$ cat config.mk
export PLATFORM = ihp-sg13g2
export DESIGN_NAME = uart_fifo_control_flat
export DESIGN_NICKNAME = d
export VERILOG_FILES = /design/src/rtl/uart_pkg.sv /design/src/rtl/uart_fifo_control_if.sv /design/src/rtl/async_receiver.sv /design/src/rtl/async_transmitter.sv /design/src/rtl/uart_fifo.sv /design/src/rtl/uart_fifo_control.sv /design/src/flat_wrapper.sv
export SDC_FILE = /design/constraint.sdc
export NUM_CORES = 1
export LEC_CHECK = 0
export BUFFER_PORTS_ARGS = -buffer_cell sg13g2_buf_2
export CAP_MARGIN = 20
export CORE_ASPECT_RATIO = 1.2
export CORE_MARGIN = 20
export CORE_UTILIZATION = 60
export CTS_BUF_LIST = sg13g2_buf_4 sg13g2_buf_8 sg13g2_buf_16
export CTS_CLUSTER_DIAMETER = 30
export DETAILED_ROUTE_END_ITERATION = 16
export GPL_TIMING_DRIVEN = 0
export PLACE_DENSITY = 0.82
export SYNTH_ARGS = -nofsm -noshare
export SYNTH_HDL_FRONTEND = slang
export SYNTH_SLANG_ARGS = --single-unit
$ cat constraint.sdc
create_clock -name clk -period 2 [get_ports clk]
set_clock_uncertainty 0.15 [all_clocks]
set_input_delay 0 -clock clk [delete_from_list [all_inputs] [get_ports clk]]
set_output_delay 0 -clock clk [all_outputs]
set_load 0.1 [all_outputs]
$ cat src/rtl/uart_pkg.sv
// Shared TX FSM encodings, default register addresses and baud-divisor helper
// for the UART FIFO controller.
package uart_pkg;

  typedef enum logic [1:0] {
    TX_IDLE,
    TX_START,
    TX_HOLD
  } tx_state_e;

  localparam logic [31:0] DEFAULT_DATA_ADDR = 32'hBFD003F8;
  localparam logic [31:0] DEFAULT_STAT_ADDR = 32'hBFD003FC;

  function automatic int unsigned clks_per_bit(input int unsigned clk_freq,
                                               input int unsigned baud);
    return clk_freq / baud;
  endfunction

endpackage

$ cat src/rtl/uart_fifo_control_if.sv
// MEM-stage bus seen by the UART FIFO controller: CPU side is master, UART is slave.
interface uart_fifo_control_if;
  logic [3:0]  memOp_i;
  logic [31:0] addr_i;
  logic [31:0] storeData_i;
  logic [31:0] loadData_o;
  logic        pauseRequest;
  logic        dataReady;
  logic        writeReady;
  logic        rxOverrun_o;

  modport master (
    output memOp_i, addr_i, storeData_i,
    input  loadData_o, pauseRequest, dataReady, writeReady, rxOverrun_o
  );

  modport slave (
    input  memOp_i, addr_i, storeData_i,
    output loadData_o, pauseRequest, dataReady, writeReady, rxOverrun_o
  );
endinterface

$ cat src/rtl/async_receiver.sv
// 8N1 serial receiver sampling mid-bit; a byte is held with RxD_data_ready
// until RxD_clear, and frames with a bad stop bit are dropped.
module async_receiver
    import uart_pkg::*;
#(
    parameter int unsigned CLK_FREQ = 50000000,
    parameter int unsigned BAUD     = 9600
) (
    input  logic       clk,
    input  logic       rst,
    input  logic       RxD,
    input  logic       RxD_clear,
    output logic       RxD_data_ready,
    output logic [7:0] RxD_data
);
    localparam int unsigned CPB  = clks_per_bit(CLK_FREQ, BAUD);
    localparam int unsigned HALF = CPB / 2;
    localparam int unsigned TW   = $clog2(CPB) + 1;

    typedef enum logic [1:0] {RxIdle, RxStart, RxData, RxStop} rx_state_e;

    rx_state_e     state_q, state_d;
    logic [1:0]    sync_q;
    logic [TW-1:0] tick_q, tick_d;
    logic [2:0]    bits_q, bits_d;
    logic [7:0]    shift_q, shift_d, data_q, data_d;
    logic          ready_q, ready_d, rxd_s;

    assign rxd_s          = sync_q[1];
    assign RxD_data_ready = ready_q;
    assign RxD_data       = data_q;

    always_comb begin
        state_d = state_q;
        tick_d  = tick_q;
        bits_d  = bits_q;
        shift_d = shift_q;
        data_d  = data_q;
        ready_d = ready_q;
        if (RxD_clear) ready_d = 1'b0;
        unique case (state_q)
            RxIdle: begin
                tick_d = '0;
                if (!rxd_s) state_d = RxStart;
            end
            RxStart: begin
                if (tick_q == TW'(HALF - 1)) begin
                    tick_d  = '0;
                    bits_d  = '0;
                    state_d = rxd_s ? RxIdle : RxData;
                end else tick_d = tick_q + 1'b1;
            end
            RxData: begin
                if (tick_q == TW'(CPB - 1)) begin
                    tick_d  = '0;
                    shift_d = {rxd_s, shift_q[7:1]};
                    bits_d  = bits_q + 1'b1;
                    if (bits_q == 3'd7) state_d = RxStop;
                end else tick_d = tick_q + 1'b1;
            end
            RxStop: begin
                if (tick_q == TW'(CPB - 1)) begin
                    state_d = RxIdle;
                    if (rxd_s) begin
                        data_d  = shift_q;
                        ready_d = 1'b1;
                    end
                end else tick_d = tick_q + 1'b1;
            end
            default: state_d = RxIdle;
        endcase
    end

    always_ff @(posedge clk) begin
        if (!rst) begin
            state_q <= RxIdle;
            sync_q  <= 2'b11;
            tick_q  <= '0;
            bits_q  <= '0;
            shift_q <= '0;
            data_q  <= '0;
            ready_q <= 1'b0;
        end else begin
            state_q <= state_d;
            sync_q  <= {sync_q[0], RxD};
            tick_q  <= tick_d;
            bits_q  <= bits_d;
            shift_q <= shift_d;
            data_q  <= data_d;
            ready_q <= ready_d;
        end
    end
endmodule

$ cat src/rtl/async_transmitter.sv
// 8N1 serial transmitter. No reset: a frame in progress always runs to its stop
// bit, and any power-up value of the bit counter drains to idle on its own.
module async_transmitter
    import uart_pkg::*;
#(
    parameter int unsigned CLK_FREQ = 50000000,
    parameter int unsigned BAUD     = 9600
) (
    input  logic       clk,
    input  logic       TxD_start,
    input  logic [7:0] TxD_data,
    output logic       TxD,
    output logic       TxD_busy
);
    localparam int unsigned CPB = clks_per_bit(CLK_FREQ, BAUD);
    localparam int unsigned TW  = $clog2(CPB) + 1;

    logic [TW-1:0] tick_q;
    logic [3:0]    bits_q;
    logic [9:0]    shift_q;

    assign TxD_busy = bits_q != 4'd0;
    assign TxD      = TxD_busy ? shift_q[0] : 1'b1;

    always_ff @(posedge clk) begin
        if (!TxD_busy) begin
            tick_q <= '0;
            if (TxD_start) begin
                shift_q <= {1'b1, TxD_data, 1'b0};
                bits_q  <= 4'd10;
            end
        end else if (tick_q >= TW'(CPB - 1)) begin
            tick_q  <= '0;
            shift_q <= {1'b1, shift_q[9:1]};
            bits_q  <= bits_q - 1'b1;
        end else begin
            tick_q <= tick_q + 1'b1;
        end
    end
endmodule

$ cat src/rtl/uart_fifo.sv
// Power-of-two circular FIFO with occupancy count; push is accepted at full
// when a pop happens in the same cycle.
module uart_fifo #(
    parameter int unsigned DEPTH = 16,
    parameter int unsigned WIDTH = 8
) (
    input  logic                     clk,
    input  logic                     rst,
    input  logic                     push,
    input  logic                     pop,
    input  logic [WIDTH-1:0]         wdata,
    output logic [WIDTH-1:0]         rdata,
    output logic                     full,
    output logic                     empty,
    output logic [$clog2(DEPTH):0]   count
);
    localparam int unsigned AW = $clog2(DEPTH);
    localparam int unsigned CW = AW + 1;

    logic [WIDTH-1:0] mem [DEPTH];
    logic [AW-1:0]    wr_ptr_q, rd_ptr_q;
    logic [CW-1:0]    count_q, count_d;
    logic             do_push, do_pop;

    assign full    = count_q == CW'(DEPTH);
    assign empty   = count_q == '0;
    assign count   = count_q;
    assign rdata   = mem[rd_ptr_q];
    assign do_pop  = pop && !empty;
    assign do_push = push && (!full || do_pop);

    always_comb begin
        count_d = count_q;
        unique case ({do_push, do_pop})
            2'b10:   count_d = count_q + 1'b1;
            2'b01:   count_d = count_q - 1'b1;
            default: count_d = count_q;
        endcase
    end

    always_ff @(posedge clk) begin
        if (!rst) begin
            wr_ptr_q <= '0;
            rd_ptr_q <= '0;
            count_q  <= '0;
        end else begin
            if (do_push) wr_ptr_q <= wr_ptr_q + 1'b1;
            if (do_pop)  rd_ptr_q <= rd_ptr_q + 1'b1;
            count_q <= count_d;
        end
    end

    always_ff @(posedge clk) begin
        if (do_push) mem[wr_ptr_q] <= wdata;
    end
endmodule

$ cat src/rtl/uart_fifo_control.sv
// Memory-mapped UART with RX/TX FIFOs and MEM-stage stall; define
// UART_STATUS_REG_EN to map the status register at STAT_ADDR.
`ifndef MEM_LB
`define MEM_LB 4'd1
`endif
`ifndef MEM_SB
`define MEM_SB 4'd5
`endif

module uart_fifo_control
    import uart_pkg::*;
#(
    parameter int unsigned FIFO_DEPTH = 16,
    parameter int unsigned CLK_FREQ   = 50000000,
    parameter int unsigned BAUD       = 9600,
    parameter logic [31:0] DATA_ADDR  = DEFAULT_DATA_ADDR,
    parameter logic [31:0] STAT_ADDR  = DEFAULT_STAT_ADDR
) (
    input  logic               clk,
    input  logic               rst,
    input  logic               rxd,
    output logic               txd,
    uart_fifo_control_if.slave bus
);
    localparam int unsigned CW = $clog2(FIFO_DEPTH) + 1;

    tx_state_e     tx_state_q, tx_state_d;
    logic [7:0]    tx_head, rx_head, rx_byte;
    logic [CW-1:0] tx_count, rx_count;
    logic          tx_full, tx_empty, rx_full, rx_empty;
    logic          tx_push, tx_pop, rx_push, rx_pop;
    logic          tx_start, tx_busy, rx_ready, rx_clear;
    logic          sb_data, lb_data, lb_stat, stat_read, overrun_set;
    logic          rx_overrun_q, rx_overrun_d;
    logic [31:0]   status_word;
    logic          unused_store;

    assign unused_store = ^bus.storeData_i[31:8];

    // Every bus decode is gated by rst so no stall or load data leaks out during reset.
    assign sb_data = rst && bus.memOp_i == `MEM_SB && bus.addr_i == DATA_ADDR;
    assign lb_data = rst && bus.memOp_i == `MEM_LB && bus.addr_i == DATA_ADDR;
    assign lb_stat = rst && bus.memOp_i == `MEM_LB && bus.addr_i == STAT_ADDR;

    always_comb begin
        tx_state_d = tx_state_q;
        tx_start   = 1'b0;
        tx_pop     = 1'b0;
        unique case (tx_state_q)
            TX_IDLE:  if (!tx_empty && !tx_busy) tx_state_d = TX_START;
            TX_START: begin
                tx_start   = rst;
                tx_pop     = rst;
                tx_state_d = TX_HOLD;
            end
            TX_HOLD:  if (tx_busy) tx_state_d = TX_IDLE;
            default:  tx_state_d = TX_IDLE;
        endcase
    end

    assign tx_push     = sb_data && (!tx_full || tx_pop);
    assign rx_pop      = lb_data && !rx_empty;
    assign rx_clear    = rst && rx_ready;
    assign rx_push     = rx_clear && (!rx_full || rx_pop);
    assign overrun_set = rx_clear && rx_full && !rx_pop;

`ifdef UART_STATUS_REG_EN
    assign status_word = {29'b0, rx_overrun_q, bus.dataReady, bus.writeReady};
    assign stat_read   = lb_stat;
`else
    assign status_word = '0;
    assign stat_read   = 1'b0;
`endif

    always_comb begin
        rx_overrun_d = rx_overrun_q;
        if (stat_read)   rx_overrun_d = 1'b0;
        if (overrun_set) rx_overrun_d = 1'b1;
    end

    always_ff @(posedge clk) begin
        if (!rst) begin
            tx_state_q   <= TX_IDLE;
            rx_overrun_q <= 1'b0;
        end else begin
            tx_state_q   <= tx_state_d;
            rx_overrun_q <= rx_overrun_d;
        end
    end

    assign bus.pauseRequest = (sb_data && tx_full && !tx_pop) || (lb_data && rx_empty);
    assign bus.loadData_o   = rx_pop  ? {24'b0, rx_head} :
                              lb_stat ? status_word : 32'b0;
    assign bus.dataReady    = rx_count != '0;
    assign bus.writeReady   = tx_count != CW'(FIFO_DEPTH);
    assign bus.rxOverrun_o  = rx_overrun_q;

    uart_fifo #(.DEPTH(FIFO_DEPTH), .WIDTH(8)) u_tx_fifo (
        .clk   (clk),
        .rst   (rst),
        .push  (tx_push),
        .pop   (tx_pop),
        .wdata (bus.storeData_i[7:0]),
        .rdata (tx_head),
        .full  (tx_full),
        .empty (tx_empty),
        .count (tx_count)
    );

    uart_fifo #(.DEPTH(FIFO_DEPTH), .WIDTH(8)) u_rx_fifo (
        .clk   (clk),
        .rst   (rst),
        .push  (rx_push),
        .pop   (rx_pop),
        .wdata (rx_byte),
        .rdata (rx_head),
        .full  (rx_full),
        .empty (rx_empty),
        .count (rx_count)
    );

    async_transmitter #(.CLK_FREQ(CLK_FREQ), .BAUD(BAUD)) u_tx (
        .clk       (clk),
        .TxD_start (tx_start),
        .TxD_data  (tx_head),
        .TxD       (txd),
        .TxD_busy  (tx_busy)
    );

    async_receiver #(.CLK_FREQ(CLK_FREQ), .BAUD(BAUD)) u_rx (
        .clk            (clk),
        .rst            (rst),
        .RxD            (rxd),
        .RxD_clear      (rx_clear),
        .RxD_data_ready (rx_ready),
        .RxD_data       (rx_byte)
    );
endmodule

$ cat src/flat_wrapper.sv
// flat-port wrapper written by rule: the top's interface ports become plain ports
module uart_fifo_control_flat import uart_pkg::*;
#(
    parameter int unsigned FIFO_DEPTH = 16,
    parameter int unsigned CLK_FREQ   = 50000000,
    parameter int unsigned BAUD       = 9600,
    parameter logic [31:0] DATA_ADDR  = DEFAULT_DATA_ADDR,
    parameter logic [31:0] STAT_ADDR  = DEFAULT_STAT_ADDR
)
  (clk, rst, rxd, txd, bus_memOp_i, bus_addr_i, bus_storeData_i, bus_loadData_o, bus_pauseRequest, bus_dataReady, bus_writeReady, bus_rxOverrun_o);
  uart_fifo_control_if bus_i ();
  input  logic clk;
  input  logic rst;
  input  logic rxd;
  output logic txd;
  input wire logic [$bits(bus_i.memOp_i)-1:0] bus_memOp_i;
  input wire logic [$bits(bus_i.addr_i)-1:0] bus_addr_i;
  input wire logic [$bits(bus_i.storeData_i)-1:0] bus_storeData_i;
  output wire logic [$bits(bus_i.loadData_o)-1:0] bus_loadData_o;
  output wire logic [$bits(bus_i.pauseRequest)-1:0] bus_pauseRequest;
  output wire logic [$bits(bus_i.dataReady)-1:0] bus_dataReady;
  output wire logic [$bits(bus_i.writeReady)-1:0] bus_writeReady;
  output wire logic [$bits(bus_i.rxOverrun_o)-1:0] bus_rxOverrun_o;
  assign bus_i.memOp_i = bus_memOp_i;
  assign bus_i.addr_i = bus_addr_i;
  assign bus_i.storeData_i = bus_storeData_i;
  assign bus_loadData_o = bus_i.loadData_o;
  assign bus_pauseRequest = bus_i.pauseRequest;
  assign bus_dataReady = bus_i.dataReady;
  assign bus_writeReady = bus_i.writeReady;
  assign bus_rxOverrun_o = bus_i.rxOverrun_o;
  uart_fifo_control #(.FIFO_DEPTH(FIFO_DEPTH), .CLK_FREQ(CLK_FREQ), .BAUD(BAUD), .DATA_ADDR(DATA_ADDR), .STAT_ADDR(STAT_ADDR)) u_core (.clk(clk), .rst(rst), .rxd(rxd), .txd(txd), .bus(bus_i));
endmodule
$ cat ihp-sg13g2_excerpts/config.mk
# Some lines of ihp-sg13g2/config.mk
# A value set with ?= is a default, which the design's own settings replace.
export DONT_USE_CELLS += \
sg13g2_lgcp_1 \
sg13g2_sighold \
sg13g2_slgcp_1 \
sg13g2_dfrbp_2
export MIN_ROUTING_LAYER    ?= Metal2
export MAX_ROUTING_LAYER    ?= Metal5
$ cat ihp-sg13g2_excerpts/tech.lef
# Some lines of ihp-sg13g2/lef/sg13g2_tech.lef
LAYER Metal2
  TYPE ROUTING ;
  DIRECTION VERTICAL ;
  PITCH 0.48 ;
  WIDTH 0.20 ;
END Metal2
LAYER Metal3
  TYPE ROUTING ;
  DIRECTION HORIZONTAL ;
  PITCH 0.42 ;
  WIDTH 0.20 ;
END Metal3
LAYER Metal4
  TYPE ROUTING ;
  DIRECTION VERTICAL ;
  PITCH 0.48 ;
  WIDTH 0.20 ;
END Metal4
LAYER Metal5
  TYPE ROUTING ;
  DIRECTION HORIZONTAL ;
  PITCH 0.42 ;
  WIDTH 0.20 ;
END Metal5
# Some lines of ihp-sg13g2/lef/sg13g2_stdcell.lef
SITE CoreSite
  CLASS CORE ;
  SIZE 0.48 BY 3.78 ;
END CoreSite
$ cat ihp-sg13g2_excerpts/setRC.tcl
# Some lines of ihp-sg13g2/setRC.tcl
# kohm/um and pF/um, for estimates until the routed wires are extracted.
set_layer_rc -layer Metal2 -resistance 2.53519E-03 -capacitance 1.69121E-04
set_layer_rc -layer Metal3 -resistance 1.54329E-03 -capacitance 1.82832E-04
set_layer_rc -layer Metal4 -resistance 6.31424E-04 -capacitance 1.66454E-04
set_layer_rc -layer Metal5 -resistance 6.84051E-04 -capacitance 8.57431E-05
set_wire_rc -signal -resistance 2.07259E-03 -capacitance 1.73072E-04
set_wire_rc -clock -resistance 2.48603E-03 -capacitance 1.44812E-04
$ cat ihp-sg13g2_excerpts/cells.lib
/* Parts of the Liberty data used for synthesis and timing (excerpt, values as in the source).
   Cells: for some kinds of gate, the type with the most instances after synthesis of the first run.
   It also covers part of the worst setup path after synthesis of the first run. Some of that path's
   arcs have their delay table, with only the index points near the path's slews and loads. Of an
   arc's conditions, only those that set its delay on the path are kept. Further tables are
   examples, with their first few index points only. Everything else is left out. */
/* ihp-sg13g2/lib/sg13g2_stdcell_typ_1p20V_25C.lib */
library (sg13g2_stdcell_typ_1p20V_25C) {
  delay_model : table_lookup;
  capacitive_load_unit (1,pf);
  leakage_power_unit : "1pW";
  time_unit : "1ns";
  voltage_unit : "1V";
  input_threshold_pct_fall : 50;
  input_threshold_pct_rise : 50;
  nom_temperature : 25;
  nom_voltage : 1.2;
  output_threshold_pct_fall : 50;
  output_threshold_pct_rise : 50;
  slew_lower_threshold_pct_fall : 20;
  slew_lower_threshold_pct_rise : 20;
  slew_upper_threshold_pct_fall : 80;
  slew_upper_threshold_pct_rise : 80;
  operating_conditions (sg13g2_stdcell_typ_1p20V_25C) {
    process : 1;
    temperature : 25;
    voltage : 1.2;
  }
  lu_table_template (TIMING_DELAY_7x7ds1) {
    variable_1 : input_net_transition;
    variable_2 : total_output_net_capacitance;
  }
  power_lut_template (passive_POWER_7x1ds1) {
    variable_1 : input_transition_time;
  }
  cell (sg13g2_buf_1) {
    area : 7.2576;
    cell_leakage_power : 110.317;
    pin (X) {
      direction : "output";
      function : "A";
      max_capacitance : 0.3;
      timing () {
        related_pin : "A";
        timing_sense : positive_unate;
        timing_type : combinational;
        cell_rise (TIMING_DELAY_7x7ds1) {
          index_1 ("0.0186, 0.0966, 0.174");
          index_2 ("0.0234, 0.039, 0.0648, 0.108, 0.18");
          values ( \
            "0.115315, 0.158891, 0.230819, 0.350969, 0.551218", \
            "0.149228, 0.192875, 0.26469, 0.385024, 0.585176", \
            "0.170779, 0.214343, 0.286279, 0.406452, 0.606907" \
          );
        }
      }
    }
    pin (A) {
      direction : "input";
      capacitance : 0.00226339;
    }
  }
  cell (sg13g2_dfrbpq_1) {
    area : 48.9888;
    cell_leakage_power : 510.516;
    pin (Q) {
      direction : "output";
      function : "IQ";
      max_capacitance : 0.3;
      timing () {
        related_pin : "CLK";
        timing_sense : non_unate;
        timing_type : rising_edge;
        cell_rise (TIMING_DELAY_7x7ds1) {
          index_1 ("0.0186, 0.0966, 0.174");
          index_2 ("0.001, 0.0234");
          values ( \
            "0.156312, 0.221556", \
            "0.193883, 0.259702", \
            "0.219552, 0.28525" \
          );
        }
      }
    }
    pin (CLK) {
      direction : "input";
      capacitance : 0.00276968;
      internal_power () {
        rise_power (passive_POWER_7x1ds1) {
          index_1 ("0.0186, 0.0966, 0.174");
          values ( \
            "0.0110468, 0.0106605, 0.0106869" \
          );
        }
      }
    }
    pin (D) {
      direction : "input";
      capacitance : 0.00141962;
    }
    pin (RESET_B) {
      direction : "input";
      capacitance : 0.00508666;
    }
    ff (IQ,IQN) {
      clear : "RESET_B'";
      clocked_on : "CLK";
      next_state : "D";
    }
  }
  cell (sg13g2_mux2_1) {
    area : 18.144;
    cell_leakage_power : 246.339;
    pin (X) {
      direction : "output";
      function : "(!S*A0)+(S*A1)";
      max_capacitance : 0.3;
    }
    pin (A0) {
      direction : "input";
      capacitance : 0.00278055;
    }
    pin (A1) {
      direction : "input";
      capacitance : 0.00288461;
    }
    pin (S) {
      direction : "input";
      capacitance : 0.00505031;
    }
  }
  cell (sg13g2_mux4_1) {
    area : 38.1024;
    pin (X) {
      direction : "output";
      function : "(A0*(!S0*!S1))+(A1*(S0*!S1))+(A2*(!S0*S1))+(A3*(S0*S1))";
      max_capacitance : 0.3;
      timing () {
        related_pin : "A2";
        timing_sense : positive_unate;
        timing_type : combinational;
        cell_rise (TIMING_DELAY_7x7ds1) {
          index_1 ("0.0186, 0.0966");
          index_2 ("0.001, 0.0234");
          values ( \
            "0.14247, 0.223085", \
            "0.176387, 0.257096" \
          );
        }
      }
      timing () {
        related_pin : "S0";
        timing_sense : positive_unate;
        timing_type : combinational;
        when : "(!A2 * A3 * S1)";
        cell_rise (TIMING_DELAY_7x7ds1) {
          index_1 ("0.174, 0.3294, 0.6408");
          index_2 ("0.001, 0.0234");
          values ( \
            "0.187564, 0.270084", \
            "0.230923, 0.317411", \
            "0.294302, 0.388551" \
          );
        }
      }
    }
    pin (A0) {
      direction : "input";
      capacitance : 0.0027824;
    }
    pin (A1) {
      direction : "input";
      capacitance : 0.00275974;
    }
    pin (A2) {
      direction : "input";
      capacitance : 0.00278105;
    }
    pin (A3) {
      direction : "input";
      capacitance : 0.00284281;
    }
    pin (S0) {
      direction : "input";
      capacitance : 0.00824878;
    }
    pin (S1) {
      direction : "input";
      capacitance : 0.00501805;
    }
  }
  cell (sg13g2_nor2b_1) {
    area : 9.072;
    pin (Y) {
      direction : "output";
      function : "!(A+!B_N)";
      max_capacitance : 0.3;
      timing () {
        related_pin : "B_N";
        timing_sense : positive_unate;
        timing_type : combinational;
        cell_rise (TIMING_DELAY_7x7ds1) {
          index_1 ("0.0186, 0.0966, 0.174");
          index_2 ("0.0648, 0.108");
          values ( \
            "0.441362, 0.689935", \
            "0.475574, 0.724119", \
            "0.49739, 0.746092" \
          );
        }
      }
    }
    pin (A) {
      direction : "input";
      capacitance : 0.00292348;
    }
    pin (B_N) {
      direction : "input";
      capacitance : 0.00226593;
    }
  }
}
## Cells and area after synthesis of the first run, for the excerpt's cell types

Cells by type:

| cell type | number | area of all instances (um2) |
|---|---|---|
| dfrbpq_1 | 358 | 17538.0 |
| mux2_1 | 278 | 5044.0 |
| buf_1 | 90 | 653.2 |
| mux4_1 | 80 | 3048.2 |
| nor2b_1 | 8 | 72.6 |
| types not in the excerpt (35) | 501 | 5221.4 |
| all cells | 1315 | 31577.4 |

## Slew, load and delay along the worst setup path after synthesis of the first run

OpenSTA, ideal clock, no wires.

- Kind: register -> output
- Clock arrival at the launching flip-flop: 0.0000 ns

Arc by arc:

| cell type | arc | transitions | input transition (ns) | load capacitance (pF) | cell delay (ns) |
|---|---|---|---|---|---|
| dfrbpq_1 | CLK -> Q | rise -> rise | 0.0000 | 0.0023 | 0.1511 |
| buf_1 | A -> X | rise -> rise | 0.0221 | 0.0265 | 0.1256 |
| buf_1 | A -> X | rise -> rise | 0.1163 | 0.0983 | 0.3635 |
| mux4_1 | S0 -> X | rise -> rise | 0.4060 | 0.0028 | 0.2537 |
| mux4_1 | A2 -> X | rise -> rise | 0.0438 | 0.0023 | 0.1581 |
| nor2b_1 | B_N -> Y | rise -> rise | 0.0397 | 0.1000 | 0.6532 |

- Arrival time: 1.7052 ns
- Data required time: 1.8500 ns
- Slack: 0.1448 ns

==> results.json, run 1 <==
{
  "status": "finished, violations left",
  "violations": "fanout limit",
  "max_freq_ghz": 0.511,
  "cts-root-buf": "buf_8",
  "cts_htree_levels": 4,
  "ys_seq_elements": 358,
  "power.density_cell_area_mw_per_mm2": 544,
  "drt-wirelength-per-cell_microns": 29.1,
  "cp_max_fo": 3,
  "seq_area_sq_mm": 0.0175,
  "crit_path_cell_trace": "dlygate4sd3_1, buf_2, or3_2, dlygate4sd3_1, nor4_2, dlygate4sd3_1, nand3_1, or3_1, a21oi_1",
  "ant_nets": 0,
  "core_area_sq_mm": 0.0513,
  "ys.flop_type": "dfrbpq_1",
  "synth_area_leader_cell": "dfrbpq_1",
  "final_nets": 2000,
  "grt.total_usage_pct": 10.6,
  "boundaryPins": 108,
  "slew_headroom_pct": 79.9,
  "die_width_microns": 249,
  "rsz0062_at_grt": "yes",
  "numCtsBuffers": 103,
  "cellInternalPower_mw": 18.9,
  "critPathCaptureType": "flip-flop",
  "grt_overflow_total": 0,
  "stdcell_area_sq_mm": 0.0416,
  "p_seq_share_pct": 43.9,
  "period_minus_slack_ns": 1.96,
  "cpPeakStageDelay_ns": 0.47,
  "switchingPower_mw": 3.68,
  "grt_antenna_before_repair": 0,
  "fin_util_pct": 81.1,
  "dr.pass1.iters": 5,
  "multi_input_area_sq_mm": 0.0123,
  "initialDrtViolationCount": 645,
  "ys_types": 40,
  "dpl.hpwl_microns": 40300,
  "p_leak_nw": 999,
  "synth_top_area_share_pct": 55.5,
  "vias_per_cell": 5.86,
  "diodes": 0,
  "synth-seq-area-share_pct": 55.5,
  "via_count": 11700,
  "yosys_warnings": 1,
  "synth_area_per_cell_sq_um": 24.0,
  "tap_cells": 0,
  "slew_violations": 0,
  "io_buffers": 50,
  "drive_above_1_share_pct": 15.6,
  "preCtsSetupSlack_ns": -0.154,
  "initial_core_util_pct": 61.6,
  "total_power_mw": 22.6,
  "syn_inst": 1315,
  "critPathLaunchType": "input port",
  "worstPathRequired_ns": 2.12,
  "pwr-share-comb_pct": 2.7,
  "hold_class": "input port to flip-flop",
  "cp_data_arrival_time_ns": 2.08,
  "finalCritPeriodShare_pct": 97.8,
  "cp_common_cell": "dlygate4sd3_1",
  "clock_sinks": 358,
  "syn-cell-area_sq_mm": 0.0316,
  "fanout_violations": 1,
  "worst_slew_pin_slew_ns": 0.503,
  "dieArea_sq_mm": 0.0727,
  "clk_path_buf_depth": 3,
  "finalSetupViolCount": 0,
  "worstSetupPathType": "input port to flip-flop",
  "crit_buf_inv": 4,
  "finalWorstSetupSlack_ns": 0.0433,
  "worst_ir_drop_vdd_uv": 9550,
  "critPathTopFamily": "buffers and inverters",
  "wl_microns": 58100,
  "die_h_microns": 291,
  "cts.clk_slew.worst_paths_ns": 0.02,
  "drc": 0,
  "grt_pass1_vias": 12200,
  "hold_violations": 0,
  "placed_area_sq_mm": 0.0352,
  "grt_first_pass_wirelength_microns": 89600,
  "fillers": 1638,
  "swShare_pct": 16.3,
  "grt_start_max_net_pins": 17,
  "netlist_top_cells_area": "dfrbpq_1 56%, mux2_1 16%, mux4_1 9.7%, buf_1 2.1%, nor2_1 1.5%",
  "cts_tree": "done",
  "power_frac_clock_pct": 53.4,
  "drv_cap": 0,
  "place_congestion": 0.470,
  "area_growth_pct": 31.7,
  "cp_slowest_cell": "dlygate4sd3_1",
  "clk_latency_ns": 0.41,
  "rows": 65
}
registers in the layout, summed over array words and instances, names as in the netlist, named ones only:
signal and cells:
u_core.u_rx.sync_q 2, u_core.u_rx.state_q 2, u_core.u_rx_fifo.rd_ptr_q 4, u_core.u_tx.bits_q 4, u_core.u_rx.RxD_data 8, u_core.u_rx.tick_q 14
u_core.u_rx.bits_q 3, u_core.bus.rxOverrun_o 1, u_core.u_rx_fifo.count 5, u_core.u_tx.tick_q 14, u_core.u_rx_fifo.wr_ptr_q 4, u_core.u_tx_fifo.wr_ptr_q 4
u_core.u_rx.shift_q 8, u_core.tx_state_q 2, u_core.u_tx_fifo.count 5, u_core.u_rx_fifo.mem 128, u_core.u_tx_fifo.mem 128, u_core.u_tx.shift_q 9
u_core.u_tx_fifo.rd_ptr_q 4, u_core.u_rx.RxD_data_ready 1
layout make-up:
type / count / share of cell area (%)
flip-flops and latches: 358 / 42.2
multi-input cells: 764 / 29.5
clock buffers: 130 / 13.3
tie cells: 383 / 6.68
plain buffers: 155 / 3.91
repair buffers: 131 / 3.28
clock inverters: 45 / 0.776
inverters: 33 / 0.432
what timing repair did:
item,4_1_cts,5_1_grt
endpoints found under the setup margin,63,73
pin swaps,2,3
endpoints found under the hold margin,88,0
hold buffers,21,0
setup buffers,1,7
gates resized for setup,29,15
final timing paths:
kind	from	endpoint	slack [ns]	depth (start not counted)
min	bus_storeData_i[5]	u_core.u_tx_fifo.mem[2][5]	0.05	3
min reg2reg	u_core.u_rx.sync_q[0]	u_core.u_rx.sync_q[1]	0.13	1
max	bus_addr_i[11]	u_core.u_tx_fifo.wr_ptr_q[3]	0.04	9
max reg2reg	u_core.u_rx.tick_q[7]	u_core.u_rx.shift_q[2]	0.09	9
metal layers:
| metal | wire length (microns) | track usage, % | part of all wire [%] | vias up |
|---|---|---|---|---|
| Metal1 | - | - | - | 5969 |
| Metal2 | 35500 | 30.5 | 61 | 5416 |
| Metal3 | 20600 | 13.6 | 35 | 320 |
| Metal4 | 2030 | 0.167 | 3.5 | 2 |
| Metal5 | 8 | 0 | 0.014 | - |
layout by cell type (no fill, tap or decap), types with 48 or more instances in the layout:
cell type  instances
tiehi            358
buf_2             80
nand2_1           48
mux4_1            80
nor2_1            63
mux2_1           278
dfrbpq_1         357
inv_1             53
buf_16           113
buf_1            128
synthesized netlist by cell type (15+ instances only):
| master | n |
|---|---|
| mux2_1 | 278 |
| nand3b_1 | 15 |
| o21ai_1 | 19 |
| nand4_1 | 19 |
| nor4_1 | 15 |
| buf_4 | 19 |
| xor2_1 | 22 |
| buf_1 | 90 |
| nor2_1 | 64 |
| nand3_1 | 17 |
| dfrbpq_1 | 358 |
| and2_1 | 21 |
| buf_2 | 27 |
| a21oi_1 | 37 |
| mux4_1 | 80 |
| inv_1 | 33 |
| nand2b_1 | 26 |
| nand2_1 | 48 |
worst reg2reg max path, stage delays in order (launching register included):
cell and delay [ns]:
dfrbpq_1 0.21, or3_1 0.21, nor4_2 0.24, and4_1 0.23
buf_2 0.10, buf_1 0.17, buf_2 0.13, buf_1 0.16
nand2_1 0.10, a21oi_1 0.08
stage by stage:
stage	hold slack (ns)	TNS (ns)	cells
after detailed placement	0.0236	-7.52	1798
after global placement	0.0159	0	1746
after CTS	0.00673	0	1994
final	0.0467	0	1999
after floorplan	-0.0532	0	1696
after global routing	0.0149	-0.0432	1999
power groups by stage:
stage / combinational [mW] / clock (mW) / sequential [mW]
floorplan: 0.419 / 0 / 9.97
global placement: 0.512 / 0 / 9.98
detailed placement: 0.556 / 0 / 9.99
CTS: 0.585 / 12.1 / 9.92
global route: 0.675 / 12.4 / 9.93
finish: 0.612 / 12.1 / 9.92
cell families (layout without fill, tap and decap cells):
group,after synthesis,in the layout,synth area share (%)
XOR/XNOR,35,35,1.61
AO/OA/AOI/OAI,72,72,2.20
other,2,383,0.0460
flip-flops,358,358,55.5
buffers and inverters,191,494,5.70
AND/OR/NAND/NOR,299,299,9.28
multiplexers,358,358,25.6
(Power assumes the default switching activity.)
==> run 2: changes to the inputs <==
--- a/config.mk
+++ b/config.mk
@@ -15,6 +15,7 @@
 export DETAILED_ROUTE_END_ITERATION = 16
 export GPL_TIMING_DRIVEN = 0
 export PLACE_DENSITY = 0.82
+export RECOVER_POWER = 100
 export SYNTH_ARGS = -nofsm -noshare
 export SYNTH_HDL_FRONTEND = slang
 export SYNTH_SLANG_ARGS = --single-unit
==> results.json, run 2 (same netlist as run 1, synthesis figures left out) <==
{
  "fin_hold_ws_ns": 0.0482,
  "slew_violations": 0,
  "dr.pass1.iters": 4,
  "io_buffers": 50,
  "slew_headroom_pct": 79.5,
  "status": "finished, violations left",
  "p_leak_nw": 1000,
  "max_freq_ghz": 0.511,
  "clock_sinks": 358,
  "cts.clk_slew.worst_paths_ns": 0.02,
  "fillers": 1671,
  "area_growth_pct": 31.2,
  "tap_cells": 0,
  "fin_util_pct": 80.7,
  "clk_path_buf_depth": 3,
  "hold_end": "u_core.u_tx_fifo.mem[2][5]",
  "largestRegisters": "u_core.u_rx_fifo.mem (128), u_core.u_tx_fifo.mem (128)",
  "violations": "fanout limit",
  "place_congestion": 0.470,
  "rsz0062_at_grt": "yes",
  "grt.total_usage_pct": 10.6,
  "numCtsBuffers": 103,
  "period_minus_slack_ns": 1.96,
  "die_h_microns": 291,
  "fanout_violations": 1,
  "worst_ir_drop_vdd_uv": 9550,
  "hold_class": "input port to flip-flop",
  "cp_max_fo": 3,
  "rows": 65,
  "dp_cells": 1798,
  "via_count": 11700,
  "hold_violations": 0,
  "initial_core_util_pct": 61.6,
  "clk_latency_ns": 0.40,
  "ff2ff_path_depth": 10,
  "finalWorstSetupSlack_ns": 0.0422,
  "cts-root-buf": "buf_8",
  "die_width_microns": 249,
  "ant_nets": 0,
  "finalSetupViolCount": 0,
  "final_nets": 2000,
  "layout_common_cells": "358 x tiehi, 357 x dfrbpq_1, 278 x mux2_1",
  "layout_commonest_cell": "tiehi",
  "dpl.hpwl_microns": 40300,
  "drc": 0,
  "placed_area_sq_mm": 0.0352,
  "grt_antenna_before_repair": 0,
  "drive_above_1_share_pct": 14.4,
  "cts_htree_levels": 4,
  "grt_overflow_total": 0,
  "worstPathRequired_ns": 2.12,
  "cp_data_arrival_time_ns": 2.08,
  "diodes": 0,
  "cts_tree": "done",
  "preCtsSetupSlack_ns": -0.154,
  "r2r_end": "u_core.u_rx_fifo.mem[6][4]",
  "grt_start_max_net_pins": 17,
  "drv_cap": 0,
  "boundaryPins": 108,
  "r2r_start": "u_core.u_rx_fifo.count[0]",
  "grt_first_pass_wirelength_microns": 89600,
  "min_path_cells": 3,
  "worst_slew_pin_slew_ns": 0.515,
  "power.density_cell_area_mw_per_mm2": 546,
  "worst_hold_startpoint": "bus_storeData_i[5]",
  "core_area_sq_mm": 0.0513,
  "wl_microns": 58200,
  "stdcell_area_sq_mm": 0.0414,
  "worstSetupPathType": "input port to flip-flop",
  "dieArea_sq_mm": 0.0727,
  "drt-wirelength-per-cell_microns": 29.1,
  "r2r_slack_ns": 0.07,
  "grt_pass1_vias": 12200,
  "critPathCaptureType": "flip-flop",
  "stdcell_count": 1999,
  "initialDrtViolationCount": 628,
  "vias_per_cell": 5.87,
  "critPathLaunchType": "input port",
  "finalCritPeriodShare_pct": 97.9
}
## run 2: changes by cell type in the layout (fill, tap and decap cells not counted)
cell    before  now
buf_1      128  148
nor4_1      13   17
buf_8       35   29
buf_4       31   30
buf_2       80   67
nor4_2       9    5
## run 2: per-layer routing
layer | routed length, microns | part of all wire (%) | GRT usage [%]
Metal2 | 35600 | 61 | 30.5
Metal4 | 1910 | 3.3 | 0.167
Metal5 | 17 | 0.029 | 0
Metal3 | 20600 | 35 | 13.6
## run 2: worst max-delay path by stage
| stage | depth (start not counted) | from | endpoint | slack (ns) |
|---|---|---|---|---|
| 2_1_floorplan | 5 | flip-flop | bus_loadData_o[1] | 0.14 |
| 3_3_place_gp | 6 | flip-flop | u_core.u_tx.shift_q[8] | 0.07 |
| 3_5_place_dp | 13 | rst | u_core.u_rx_fifo.rd_ptr_q[0] | -0.15 |
| 4_1_cts | 9 | u_core.u_rx.tick_q[7] | u_core.u_rx.shift_q[2] | 0.005 |
| 5_1_grt | 10 | u_core.u_rx_fifo.count[0] | u_core.u_rx_fifo.mem[6][4] | -0.03 |
| 6_report | 9 | bus_addr_i[11] | u_core.u_tx_fifo.wr_ptr_q[3] | 0.04 |
## run 2: critical path: stages
cell and delay, ns:
dlygate4sd3_1 0.36, buf_2 0.08, or3_2 0.19, dlygate4sd3_1 0.40, nor4_2 0.17, dlygate4sd3_1 0.47
nand3_1 0.17, or3_1 0.17, a21oi_1 0.07
## run 2: final cells by class
class	count	area (sq um)	area share, %
multi-input combinational	764	12200	29.5
buffer	155	1520	3.66
timing repair buffer	131	1340	3.24
inverter	33	180	0.434
clock buffer	130	5530	13.3
clock inverter	45	323	0.780
tie	383	2780	6.71
sequential	358	17500	42.3
## run 2: through the flow
step	total power, mW	TNS [ns]
3_5_place_dp	10.5	-7.52
2_1_floorplan	10.4	0
3_3_place_gp	10.5	0
5_1_grt	23.0	-0.247
6_report	22.6	0
4_1_cts	22.6	0
## run 2: report_power, final
group / internal (mW) / switching (mW) / total, mW
combinational: 0.171 / 0.441 / 0.611
sequential: 9.86 / 0.0603 / 9.92
clock: 8.90 / 3.18 / 12.1
## run 2: what timing repair did
| item | in CTS | in global routing |
|---|---|---|
| endpoints found under the hold margin | 88 | 0 |
| pin swaps | 2 | 3 |
| endpoints found under the setup margin | 63 | 73 |
| gates cloned | 0 | 0 |
| setup buffers | 1 | 7 |
| hold buffers | 21 | 0 |
| gates resized for setup | 29 | 15 |
==> run 3: changes to the inputs <==
--- a/config.mk
+++ b/config.mk
@@ -13,7 +13,6 @@
 export CTS_BUF_LIST = sg13g2_buf_4 sg13g2_buf_8 sg13g2_buf_16
 export CTS_CLUSTER_DIAMETER = 30
 export DETAILED_ROUTE_END_ITERATION = 16
-export GPL_TIMING_DRIVEN = 0
 export PLACE_DENSITY = 0.82
 export RECOVER_POWER = 100
 export SYNTH_ARGS = -nofsm -noshare
==> results.json, run 3 (same netlist as run 1, synthesis figures left out) <==
{
  "clock_sinks": 358,
  "cp_slowest_cell": "dlygate4sd3_1",
  "worstSetupPathType": "flip-flop to flip-flop",
  "min_path_cells": 3,
  "fillers": 1579,
  "dieArea_sq_mm": 0.0727,
  "finalSetupViolCount": 0,
  "initial_core_util_pct": 61.6,
  "grt_antenna_before_repair": 0,
  "critPathCaptureType": "flip-flop",
  "largestRegisters": "u_core.u_rx_fifo.mem (128), u_core.u_tx_fifo.mem (128)",
  "max_freq_ghz": 0.520,
  "grt_overflow_total": 0,
  "seq_area_sq_mm": 0.0175,
  "dr.pass1.iters": 5,
  "finalCritPeriodShare_pct": 96.2,
  "drc": 0,
  "cp_data_arrival_time_ns": 2.06,
  "slew_violations": 0,
  "dpl.hpwl_microns": 37100,
  "tap_cells": 0,
  "cpPeakStageDelay_ns": 0.41,
  "boundaryPins": 108,
  "period_minus_slack_ns": 1.92,
  "drv_cap": 0,
  "cts-root-buf": "buf_8",
  "hold_class": "input port to flip-flop",
  "grt.total_usage_pct": 10.4,
  "cp_max_fo": 6,
  "finalWorstSetupSlack_ns": 0.0765,
  "core_area_sq_mm": 0.0513,
  "power.density_cell_area_mw_per_mm2": 554,
  "drive_above_1_share_pct": 14.3,
  "die_width_microns": 249,
  "vias_per_cell": 6.00,
  "layout_commonest_cell": "tiehi",
  "worstPathRequired_ns": 2.13,
  "slew_headroom_pct": 82.0,
  "cts.clk_slew.worst_paths_ns": 0.02,
  "grt_start_max_net_pins": 17,
  "diodes": 0,
  "place_congestion": 0.471,
  "rows": 65,
  "final_nets": 1925,
  "r2r_slack_ns": 0.08,
  "io_buffers": 59,
  "worst_ir_drop_vdd_uv": 9810,
  "status": "finished, violations left",
  "critPathLaunchType": "flip-flop",
  "grt_pass1_vias": 12100,
  "worst_hold_startpoint": "bus_storeData_i[7]",
  "drt-wirelength-per-cell_microns": 29.6,
  "die_h_microns": 291,
  "grt_first_pass_wirelength_microns": 88200,
  "preCtsSetupSlack_ns": 0.117,
  "total_power_mw": 22.7,
  "clk_path_buf_depth": 3,
  "hold_end": "u_core.u_tx_fifo.mem[5][7]",
  "cts_htree_levels": 4,
  "numCtsBuffers": 103,
  "p_leak_nw": 1050,
  "wl_microns": 56900,
  "area_growth_pct": 29.6,
  "ff2ff_path_depth": 7,
  "clk_latency_ns": 0.41,
  "fin_util_pct": 79.8,
  "hold_violations": 0,
  "layout_common_cells": "358 x tiehi, 357 x dfrbpq_1, 278 x mux2_1",
  "worst_slew_pin_slew_ns": 0.450,
  "multi_input_area_sq_mm": 0.0122,
  "crit_path_cell_trace": "nor4_2, and3_2, nor4_2, dlygate4sd3_1, and4_1, a21oi_1, mux2_1",
  "r2r_end": "u_core.u_tx_fifo.count[3]",
  "final.setup.tns_ns": 0,
  "ant_nets": 0,
  "initialDrtViolationCount": 731,
  "fanout_violations": 1,
  "cts_tree": "done",
  "cp_common_cell": "nor4_2",
  "violations": "fanout limit",
  "r2r_start": "u_core.u_tx_fifo.count[1]",
  "via_count": 11600
}
run 3: cell count changes in the layout (fill, tap and decap cells not counted), sizes merged:
| cell | change |
|---|---|
| buf | -77 |
| dlygate4sd2 | -8 |
| dlygate4sd3 | +11 |
| inv | -1 |
run 3: routing by layer:
| metal | wire length (microns) | track usage (%) | share of wire [%] | vias to the layer above |
|---|---|---|---|---|
| Metal3 | 19700 | 12.9 | 35 | 333 |
| Metal5 | 31 | 0 | 0.054 | - |
| Metal4 | 2620 | 0.472 | 4.6 | 7 |
| Metal1 | - | - | - | 5819 |
| Metal2 | 34600 | 30.1 | 61 | 5392 |
run 3: what timing repair did:
action,CTS,global route
pin swaps,0,2
endpoints found under the hold margin,168,0
resized for setup,5,2
setup buffers,0,1
setup endpoints to repair,6,13
hold buffers,32,0
run 3: worst max-delay path by stage:
stage / slack [ns] / end / from / cells past startpoint
after floorplan: 0.14 / bus_loadData_o[1] / flip-flop / 5
after global placement: 0.17 / u_core.u_rx_fifo.mem[2][6] / bus_memOp_i[3] / 8
after detailed placement: 0.12 / u_core.u_rx_fifo.mem[10][4] / bus_memOp_i[3] / 9
after CTS: 0.02 / bus_loadData_o[7] / u_core.u_rx_fifo.count[0] / 8
after global routing: -0.06 / bus_loadData_o[7] / bus_addr_i[10] / 10
final: 0.08 / u_core.u_tx_fifo.count[3] / u_core.u_tx_fifo.count[1] / 7
run 3: cell type report:
| type | instances | share of cell area (%) |
|---|---|---|
| sequential | 358 | 42.9 |
| multi-input combinational | 764 | 29.9 |
| clock buffer | 131 | 13.6 |
| tie | 383 | 6.79 |
| timing repair buffer | 211 | 5.61 |
| clock inverter | 44 | 0.811 |
| inverter | 33 | 0.439 |
run 3: critical path, delay by kind of cell (launching register included):
| kind | cells | cell delay (ns) |
|---|---|---|
| AOI/OAI and AO/OA | 1 | 0.13 |
| buffers and inverters | 1 | 0.41 |
| DFF | 1 | 0.24 |
| muxes | 1 | 0.19 |
| and+or+nand+nor | 4 | 0.67 |
run 3: through the flow:
stage / cell area (sq um) / cells / hold slack (ns)
2_1_floorplan: 34300 / 1696 / -0.0532
3_3_place_gp: 34500 / 1717 / 0.0133
3_5_place_dp: 34500 / 1717 / 0.0224
4_1_cts: 40900 / 1924 / 0.00243
6_report: 40900 / 1924 / 0.0495
5_1_grt: 40900 / 1924 / 0.00609
run 3: where the power goes:
| part | total [mW] | internal, mW | switching, mW |
|---|---|---|---|
| sequential | 9.92 | 9.86 | 0.0578 |
| combinational | 0.573 | 0.154 | 0.419 |
| clock | 12.2 | 8.98 | 3.20 |
| total | 22.7 | 19.0 | 3.68 |
